### config.mk
export PLATFORM = asap7
export DESIGN_NAME = if_fetch_stage
export DESIGN_NICKNAME = d
export VERILOG_FILES = /design/src/rtl/if_fetch_stage.sv
export SDC_FILE = /design/constraint.sdc
export NUM_CORES = 1
export LEC_CHECK = 0
export ABC_AREA = 1
export BUFFER_PORTS_ARGS = -buffer_cell BUFx2_ASAP7_75t_R
export CORE_ASPECT_RATIO = 0.9
export CORE_MARGIN = 3
export CORE_UTILIZATION = 35
export CORNER = BC
export DETAILED_ROUTE_END_ITERATION = 12
export PLACE_DENSITY = 0.64
export REMOVE_ABC_BUFFERS = 1
export SLEW_MARGIN = 20
export SYNTH_ARGS = -nofsm -noshare
export SYNTH_HDL_FRONTEND = slang
export SYNTH_SLANG_ARGS = --single-unit
### constraint.sdc
# times in ps, capacitances in fF
create_clock -name clk -period 267 [get_ports clk]
set_input_delay 26.7 -clock clk [delete_from_list [all_inputs] [get_ports clk]]
set_output_delay 26.7 -clock clk [all_outputs]
set_load 5 [all_outputs]
### src/rtl/if_fetch_stage.sv
// Instruction-fetch stage: owns the PC, presents it to instruction memory and registers
// {pc, instruction, valid} into IF/ID. Define IF_PERF_CNT_EN to add the perf_* counters.
module if_fetch_stage #(
    parameter logic [63:0] RESET_PC   = 64'h0,
    parameter logic [63:0] IMEM_BYTES = 64'd88,
    parameter logic [31:0] NOP_INSN   = 32'h00000013
) (
    input  logic        clk,
    input  logic        reset,
    input  logic        stall,
    input  logic        branch_taken,
    input  logic [63:0] branch_target,
    output logic [63:0] inst_address,
    input  logic [31:0] instruction_in,
    output logic [63:0] if_id_pc,
    output logic [31:0] if_id_instruction,
    output logic        if_id_valid,
    output logic        fetch_halted
`ifdef IF_PERF_CNT_EN
    ,
    output logic [31:0] perf_fetch_cnt,
    output logic [31:0] perf_stall_cnt,
    output logic [31:0] perf_flush_cnt
`endif
);

    logic [63:0] pc;
    logic        fetch_ok;
    logic        unused_target_bits;

    // 65-bit sum so a pc near 2^64 cannot wrap into the legal window.
    assign fetch_ok           = ({1'b0, pc} + 65'd3) < {1'b0, IMEM_BYTES};
    assign inst_address       = pc;
    assign unused_target_bits = ^branch_target[1:0];

    always_ff @(posedge clk) begin
        if (reset) begin
            pc                <= RESET_PC;
            if_id_pc          <= 64'h0;
            if_id_instruction <= NOP_INSN;
            if_id_valid       <= 1'b0;
            fetch_halted      <= 1'b0;
        end else if (branch_taken) begin
            pc                <= {branch_target[63:2], 2'b00};
            if_id_pc          <= 64'h0;
            if_id_instruction <= NOP_INSN;
            if_id_valid       <= 1'b0;
            fetch_halted      <= 1'b0;
        end else if (stall) begin
            pc                <= pc;
        end else if (fetch_halted || !fetch_ok) begin
            if_id_pc          <= 64'h0;
            if_id_instruction <= NOP_INSN;
            if_id_valid       <= 1'b0;
            fetch_halted      <= 1'b1;
        end else begin
            if_id_pc          <= pc;
            if_id_instruction <= instruction_in;
            if_id_valid       <= 1'b1;
            pc                <= pc + 64'd4;
        end
    end

`ifdef IF_PERF_CNT_EN
    logic fetch_fire;
    logic stall_fire;

    assign fetch_fire = !branch_taken && !stall && !fetch_halted && fetch_ok;
    assign stall_fire = !branch_taken && stall;

    // All three counters saturate rather than wrap.
    always_ff @(posedge clk) begin
        if (reset) begin
            perf_fetch_cnt <= 32'h0;
            perf_stall_cnt <= 32'h0;
            perf_flush_cnt <= 32'h0;
        end else begin
            if (fetch_fire && perf_fetch_cnt != 32'hFFFFFFFF)
                perf_fetch_cnt <= perf_fetch_cnt + 32'd1;
            if (stall_fire && perf_stall_cnt != 32'hFFFFFFFF)
                perf_stall_cnt <= perf_stall_cnt + 32'd1;
            if (branch_taken && perf_flush_cnt != 32'hFFFFFFFF)
                perf_flush_cnt <= perf_flush_cnt + 32'd1;
        end
    end
`endif

endmodule

==> results.yml, run 1 <==
logic_synthesis:
  synth_largest_area_cell: "DFFHQNx1"
  synth_fa_ha_area_share_pct: 0
  async_flop_share_pct: 0
  ys_types: 27
  synth_largest_type_area_fraction_pct: 34.8
  ys.flop_type: "DFFHQNx1"
  synth_comb_area_leader: "simple AND/OR/NAND/NOR gates"
  synth.yosys.warnings: 1
  ys_top_cells_by_area: "DFFHQNx1, NAND2x1, AOI21x1"
  synth_area_per_cell_um2: 0.121
  synthesis.area_um2: 84.6
  ys_seq_area_share_pct: 34.8
  synth.cells.most_frequent: "NAND2x1, DFFHQNx1, INVx1"
  synth.most_common_cell: "NAND2x1"
  synth.ff_latch_count: 101
  synthXorXnorAreaFrac_pct: 0.758
  yosys.area_share.simple_pct: 33.7
  compound_gate_portion_of_the_synthesized_area_pct: 15.9
  synthCells: 702
worst_hold_path:
  worstHoldPathType: "in2reg"
clock_tree:
  cts_repair_resize_count: 0
  clock_latency_at_the_later_pin_of_the_worst_skew_pair_ps: 52
  cts.clk_slew.worst_paths_ps: 24
  clock-root-buffer: "BUFx4"
  cts_buffers: 9
  clockBufferDepth: 2
  cts_num_sinks: 101
  number_of_buffers_inserted_to_repair_setup_after_cts: 0
  cts_hold_buf: 163
  htree_levels: 3
  cts_tree: "built"
detailed_routing:
  vias: 6699
  drtPass1Iterations: 4
  drc_errors: 0
  wire_length_per_cell_after_detailed_routing_um: 2.21
  vias_per_std_cell: 5.79
  initialDrtViolationCount: 91
  routed_wl_mm: 2.56
  drt.antenna.violating_nets: 0
grt:
  globalRouteTotalUtil_pct: 6.44
  grt_pass1_wl_mm: 3.72
  total_global_routing_overflow: 0
  number_of_global_route_vias_before_repair: 6384
  grt_max_degree: 72
final_layout:
  layout-drive-gt1-share_pct: 41.5
  num-fill-cells: 1187
  finalInstanceArea_um2: 113
  antenna_diode_count: 0
  finish.cell_count_without_fillers: 1157
  multiInputGateArea_um2: 42.6
  layout.nets: 1146
  syn2layout_area_growth_pct: 33.6
  area.sequential_um2: 29.5
worst_setup_path:
  critPathSlowestCell: "DFFHQNx1"
  cp_data_arrival_time_ps: 273
  worst-path-max-fanout: 33
  required_ps: 308
  worst_path_max_stage_delay_ps: 53
  worst-r2r-setup-slack_ps: 34
  setup.worst_path.end_class: "flop"
  cp_top_family: "simple AND/OR/NAND/NOR gates"
  crit_chain: "INVx2, NAND2x1, AO21x2, NAND2x2, NOR2x2, NAND3x2, BUFx6f, NAND3x1, AOI21x1"
  timing.setup.critical_path_class: "reg2reg"
  crit_path_start_kind: "flop"
  cp.buffers_inverters: 2
timing:
  max_freq_mhz: 4300
  max_slew.worst_pin.slew_ps: 209
  clock-skew-final_ps: 5.20
  setup_viol: 0
  count_of_final_max_slew_check_failures: 0
  finalSetupTns_ps: 0
  post-route-period-util_pct: 87.1
  max_slew_margin_pct: 34.7
  final-hold-violation-count: 0
  min_period_ps: 233
  finalWorstSetupSlack_ps: 34.4
  rsz0062_at_grt: "no"
power:
  worst_vdd_rail_ir_drop_mv: 5.09
  total_leakage_power_uw: 0.0668
  powerDensity_nw_per_um2: 12400
floorplan:
  placeableCoreArea_um2: 234
  die-area_um2: 465
  rows: 53
  die_height_um: 20.7
  initial_standard_cell_utilization_of_the_core_pct: 36.1
  floorplan.io_pins: 262
  die_width_um: 22.4
job:
  max-cap-violations: 0
placement:
  place.gp.congestion: 0.521
  pre_cts_slack_ps: 52.3
  cell_area_placed_um2: 98.3
  numPortBuffers: 198
  post-place-cells: 977
  dp_hpwl_mm: 1.98
run_status:
  run_status: "completed"
==> logic make-up after synthesis <==
kind of cell,Yosys count
AND/OR/NAND/NOR,272
buffers and inverters,204
AO/OA/AOI/OAI,120
flip-flops,101
XOR/XNOR,4
other,1
==> report_power, final <==
| group | leakage [µW] | internal (µW) | switching, µW |
|---|---|---|---|
| combinational | 0.0484 | 144 | 210 |
| sequential | 0.0163 | 588 | 19.5 |
| clock | 0.00210 | 206 | 229 |
| total | 0.0668 | 937 | 459 |
==> tightest hold or removal path: stages <==
cell	delay (ps)
BUFx2	11
BUFx2	13
NAND2x1	9
AOI21x1	7
==> stage by stage <==
stage | power [µW] | hold slack [ps] | util [%]
2_1_floorplan | 826 | 21.4 | -
3_3_place_gp | 926 | 41.8 | 42.0
3_5_place_dp | 927 | 41.8 | 42.0
4_1_cts | 1400 | 0.0600 | 48.2
5_1_grt | 1430 | 0.152 | 48.3
6_report | 1400 | 2.50 | 48.3
==> final timing paths <==
kind,to,depth (start not counted),start
setup / recovery,inst_address[54],9,inst_address[3]
hold / removal,if_id_instruction[15],4,instruction_in[15]
setup reg to reg,inst_address[54],9,inst_address[3]
hold reg to reg,if_id_valid,1,if_id_valid
==> flip-flops by register name, summed over array words and instances, names as in the netlist <==
signal	cells
if_id_valid	1
fetch_halted	1
inst_address	62
if_id_instruction	32
if_id_pc	5
==> layout make-up <==
cell class | count | share of cell area (%)
Multi-Input combinational cell | 396 | 37.7
Clock inverter | 4 | 0.813
Tap cell | 106 | 2.73
Timing Repair Buffer | 372 | 24.5
Tie cell | 61 | 2.36
Sequential cell | 101 | 26.1
Inverter | 105 | 4.15
Clock buffer | 12 | 1.69
==> cells in the final DEF (no fill, tap or decap), types with 2 or more instances in the layout <==
cell type and n:
AND2x2 15, AO21x1 13, AOI21x1 79, BUFx2 362, BUFx24 2, BUFx3 3
BUFx4 9, BUFx6f 7, CKINVDCx6p67 2, DFFHQNx1 101, INVx1 98, INVx2 7
NAND2x1 154, NAND3x1 53, NOR2x1 38, NOR3x1 7, OA21x2 18, OAI21x1 5
OAI22x1 3, TIELOx1 61, XOR2x2 4
==> layer usage <==
layer / routed length [µm] / part of all wire, % / vias up / GRT usage [%]
M7: 0 / 0 / - / 0
M6: 0 / 0 / 0 / 0
M5: 210 / 8.2 / 0 / 2.96
M4: 443 / 17 / 153 / 5.72
M3: 1050 / 41 / 460 / 11.3
M2: 858 / 34 / 3368 / 12.0
M1: - / - / 2718 / -
No activity file was read; power rests on OpenSTA's default activity.
==> run 2: changes to the inputs <==
Settings changed: GPL_ROUTABILITY_DRIVEN set to 1, PLACE_DENSITY 0.64 to 0.67, RECOVER_POWER set to 50.
Clock period 267 ps to 210 ps, I/O delays scaled along.
==> results.yml, run 2 (synthesis results as in run 1) <==
grt:
  globalRouteTotalUtil_pct: 6.63
  grt_pass1_wl_mm: 3.83
  number_of_global_route_vias_before_repair: 6438
  grt_max_degree: 51
  total_global_routing_overflow: 0
worst_setup_path:
  setup.worst_path.end_class: "flop"
  cp_data_arrival_time_ps: 242
  crit_path_start_kind: "flop"
  reg2reg_depth: 8
  rr_startpoint: "inst_address[27]"
  reg2reg_to: "inst_address[25]"
  required_ps: 248
  worst-path-max-fanout: 17
  worst-r2r-setup-slack_ps: 6
  timing.setup.critical_path_class: "reg2reg"
clock_tree:
  clock_latency_at_the_later_pin_of_the_worst_skew_pair_ps: 52
  cts_tree: "built"
  cts.clk_slew.worst_paths_ps: 25
  cts_buffers: 9
  clockBufferDepth: 2
  cts_num_sinks: 101
  clock-root-buffer: "BUFx4"
  htree_levels: 3
floorplan:
  rows: 53
  initial_standard_cell_utilization_of_the_core_pct: 36.1
  floorplan.io_pins: 262
  die_width_um: 22.4
  placeableCoreArea_um2: 234
  die_height_um: 20.7
  die-area_um2: 465
timing:
  max_slew_margin_pct: 40.9
  finalWorstSetupSlack_ps: 6.32
  clock-skew-final_ps: 5.37
  final-hold-violation-count: 0
  setup_viol: 0
  rsz0062_at_grt: "yes"
  min_period_ps: 204
  finalHoldWorstSlack_ps: 2.45
  post-route-period-util_pct: 97.0
  count_of_final_max_slew_check_failures: 0
  max_freq_mhz: 4910
  max_slew.worst_pin.slew_ps: 189
detailed_routing:
  vias_per_std_cell: 5.79
  routed_wl_mm: 2.59
  initialDrtViolationCount: 109
  drt.antenna.violating_nets: 0
  drtPass1Iterations: 3
  wire_length_per_cell_after_detailed_routing_um: 2.21
  vias: 6800
  wl_m2_um: 882
  drc_errors: 0
  dr_wl_m3_mm: 1.04
  m4WireLength_um: 476
run_status:
  run_status: "completed"
placement:
  place.gp.congestion: 0.514
  numPortBuffers: 198
  dp_hpwl_mm: 2.03
  cell_area_placed_um2: 99.4
  pre_cts_slack_ps: 10.6
final_layout:
  syn2layout_area_growth_pct: 35.5
  mostFrequentLayoutCell: "BUFx2"
  layout.nets: 1163
  finalInstanceArea_um2: 115
  commonest_cells_after_routing_fill_and_taps_aside: "BUFx2, NAND2x1, DFFHQNx1"
  share_of_the_core_filled_with_cells_pct: 49.0
  antenna_diode_count: 0
  layout-drive-gt1-share_pct: 42.2
  largest_register_ff_count: 62
worst_hold_path:
  worstHoldPathType: "in2reg"
  min-delay-start: "branch_target[3]"
  worstHoldEndpoint: "inst_address[3]"
  holdPathStages: 5
job:
  max-cap-violations: 0
power:
  worst_vdd_rail_ir_drop_mv: 7.95
  total_leakage_power_uw: 0.0691
  powerDensity_nw_per_um2: 15900
==> run 2: cell types whose count changed in the layout (fill, tap and decap cells not counted), sizes merged <==
cell,delta
INV,+1
CKINVDC,-1
BUF,+17
==> run 2: layout make-up <==
cell class | instances | area (µm²)
tie cells | 61 | 2.67
multi-input cells | 396 | 42.6
flip-flops and latches | 101 | 29.5
fillers | 1175 | 120
inverters | 105 | 4.67
clock inverters | 4 | 0.642
clock buffers | 12 | 2.23
repair buffers | 389 | 29.2
well taps | 106 | 3.09
==> run 2: through the flow <==
stage                     total power (µW)  cells  setup TNS, ps
final                                 1820   1174              0
after global routing                  1870   1174          -11.2
after CTS                             1830   1172              0
after detailed placement              1180    988              0
after global placement                1180    988              0
after floorplan                       1050    663          -5671
==> run 2: how the worst max path moves through the flow <==
stage                           startpoint                to
final                     inst_address[27]  inst_address[25]
after global routing      inst_address[15]  inst_address[25]
after CTS                 inst_address[27]  inst_address[25]
after detailed placement  inst_address[31]   inst_address[3]
after global placement    inst_address[27]   inst_address[3]
after floorplan               branch_taken   inst_address[8]
==> run 2: repair_timing <==
item                                    4_1_cts  5_1_grt
setup buffers                                 0        1
endpoints found under the setup margin        0       30
hold endpoints to repair                     90        1
resized for setup                             0        2
hold buffers                                168        1
==> run 2: worst max-delay path: stages, from the launching register on <==
cell and delay [ps]:
DFFHQNx1 52, NAND2x1 18, NOR3x1 16, NAND3x1 19, NOR2x2 14, NAND3x2 16, BUFx10 24, NAND3x1 11
AOI21x1 10
==> run 2: metal layers <==
| layer | up-vias | share of wire, % | track usage (%) |
|---|---|---|---|
| M1 | 2752 | - | - |
| M2 | 3444 | 34 | 12.9 |
| M3 | 466 | 40 | 11.3 |
| M4 | 138 | 18 | 6.04 |
| M5 | 0 | 7.4 | 2.70 |
| M6 | 0 | 0 | 0 |
| M7 | - | 0 | 0 |
==> run 2: report_power, final <==
| part | internal [µW] | switching (µW) |
|---|---|---|
| Sequential | 747 | 23.5 |
| Clock | 310 | 282 |
| Combinational | 187 | 270 |
| Total | 1240 | 576 |
==> run 3: changes to the inputs <==
Settings changed: ABC_AREA 1 to 0, PLACE_DENSITY 0.67 to 0.68, SETUP_SLACK_MARGIN set to 10.0.
==> results.yml, run 3 <==
run_status:
  run_status: "completed"
clock_tree:
  cts_num_sinks: 101
  clock-root-buffer: "BUFx4"
  cts.clk_slew.worst_paths_ps: 21
  cts_buffers: 9
  htree_levels: 3
  clock_latency_at_the_later_pin_of_the_worst_skew_pair_ps: 50
  cts_tree: "built"
  clockBufferDepth: 2
worst_setup_path:
  timing.critical_path.mode_cell: "AND4x1"
  reg2reg_depth: 6
  worst-path-max-fanout: 16
  crit_path_start_kind: "flop"
  worst-r2r-setup-slack_ps: 13
  critPathSlowestCell: "DFFHQNx1"
  timing.setup.critical_path_class: "reg2reg"
  setup.worst_path.end_class: "flop"
  cp_data_arrival_time_ps: 238
  worst_path_max_stage_delay_ps: 48
  required_ps: 252
  crit_chain: "OA211x2, AND4x1, AND3x4, BUFx6f, AND4x1, OA21x2"
logic_synthesis:
  synthCells: 636
  yosys.area_share.simple_pct: 27.9
  synth.most_common_cell: "AND2x2"
  synth_largest_area_cell: "DFFHQNx1"
  ys_types: 25
  ys_seq_area_share_pct: 40.1
  synth.cells.most_frequent: "AND2x2, INVx1, DFFHQNx1"
  ys.flop_type: "DFFHQNx1"
  synth_comb_area_leader: "simple AND/OR/NAND/NOR gates"
  synthXorXnorAreaFrac_pct: 0
  synth.yosys.warnings: 1
  async_flop_share_pct: 0
  ys_top_cells_by_area: "DFFHQNx1, AND2x2, BUFx2"
  synth_largest_type_area_fraction_pct: 40.1
  compound_gate_portion_of_the_synthesized_area_pct: 15.1
  synthesis.area_um2: 73.4
  synth.ff_latch_count: 101
  synth_fa_ha_area_share_pct: 0
  synth_area_per_cell_um2: 0.115
detailed_routing:
  drtPass1Iterations: 4
  wire_length_per_cell_after_detailed_routing_um: 2.33
  drt.antenna.violating_nets: 0
  vias_per_std_cell: 5.92
  drc_errors: 0
  routed_wl_mm: 2.35
  vias: 5953
  initialDrtViolationCount: 100
timing:
  max_slew.worst_pin.slew_ps: 126
  setup_viol: 0
  finalSetupTns_ps: 0
  rsz0062_at_grt: "yes"
  post-route-period-util_pct: 93.7
  min_period_ps: 197
  max_slew_margin_pct: 60.7
  clock-skew-final_ps: 3.82
  count_of_final_max_slew_check_failures: 0
  max_freq_mhz: 5080
  finalHoldWorstSlack_ps: 3.20
  final-hold-violation-count: 0
floorplan:
  rows: 50
  die_width_um: 21.3
  placeableCoreArea_um2: 206
  die-area_um2: 420
  floorplan.io_pins: 262
  die_height_um: 19.7
  initial_standard_cell_utilization_of_the_core_pct: 35.7
final_layout:
  layout.nets: 1001
  layout-drive-gt1-share_pct: 54.7
  mostFrequentLayoutCell: "BUFx2"
  share_of_the_core_filled_with_cells_pct: 46.4
  syn2layout_area_growth_pct: 29.8
  antenna_diode_count: 0
  largest_register_ff_count: 62
  commonest_cells_after_routing_fill_and_taps_aside: "BUFx2, AND2x2, INVx1"
grt:
  grt_max_degree: 50
  globalRouteTotalUtil_pct: 6.51
  total_global_routing_overflow: 0
  grt_pass1_wl_mm: 3.36
  number_of_global_route_vias_before_repair: 5607
placement:
  numPortBuffers: 198
  place.gp.congestion: 0.526
  dp_hpwl_mm: 1.90
job:
  max-cap-violations: 0
power:
  worst_vdd_rail_ir_drop_mv: 5.18
  powerDensity_nw_per_um2: 16600
  total_leakage_power_uw: 0.0612
worst_hold_path:
  holdPathStages: 4
  worstHoldPathType: "in2reg"
## run 3: metal layers
metal  global-route usage [%]  wire length, µm
M7                          0                0
M6                          0                0
M5                       2.64              174
M4                       6.97              501
M3                       10.8              882
M2                       12.1              791
## run 3: cell families after synthesis
logic type / count (synthesis)
simple gates: 219
buf+inv: 205
compound gates: 110
flops: 101
other cells: 1
## run 3: power by group
part | switching [µW] | internal, µW
sequential | 17.0 | 747
clock | 242 | 201
combinational | 207 | 169
## run 3: what timing repair did
item / CTS / global route
endpoints found under the hold margin: 51 / 0
setup buffers: 0 / 3
gates resized for setup: 0 / 1
endpoints found under the setup margin: 0 / 23
hold buffers: 63 / 0
## run 3: area by class of cell
| cell class | count | area [µm²] |
|---|---|---|
| fill | 1067 | 110 |
| multi-input combinational | 329 | 31.6 |
| sequential | 101 | 29.5 |
| timing repair buffer | 294 | 22.2 |
| inverter | 105 | 4.59 |
| tap | 100 | 2.92 |
| tie | 61 | 2.67 |
| clock buffer | 14 | 1.69 |
| clock inverter | 2 | 0.146 |
## run 3: through the flow
| stage | worst slack [ps] | instances | instance area (µm²) | total power [µW] |
|---|---|---|---|---|
| after CTS | 10.7 | 1003 | 95.2 | 1590 |
| final | 13.2 | 1006 | 95.3 | 1580 |
| after detailed placement | 10.0 | 924 | 88.7 | 1140 |
| after global routing | 9.24 | 1006 | 95.3 | 1630 |
| after floorplan | -36.2 | 596 | 68.4 | 1020 |
| after global placement | 9.94 | 924 | 88.7 | 1140 |
## run 3: path summary, 6_finish.rpt
path,start,to
setup / recovery,inst_address[6],if_id_instruction[17]
hold / removal,reset,inst_address[3]
setup reg to reg,inst_address[6],if_id_instruction[17]
hold reg to reg,if_id_instruction[1],if_id_instruction[1]
## run 3: worst max-delay path, delay by kind of cell, from the launching register on
kind / cells / cell delay (ps)
buffers and inverters: 1 / 18
DFF: 1 / 48
AOI/OAI and AO/OA: 2 / 39
and+or+nand+nor: 3 / 78
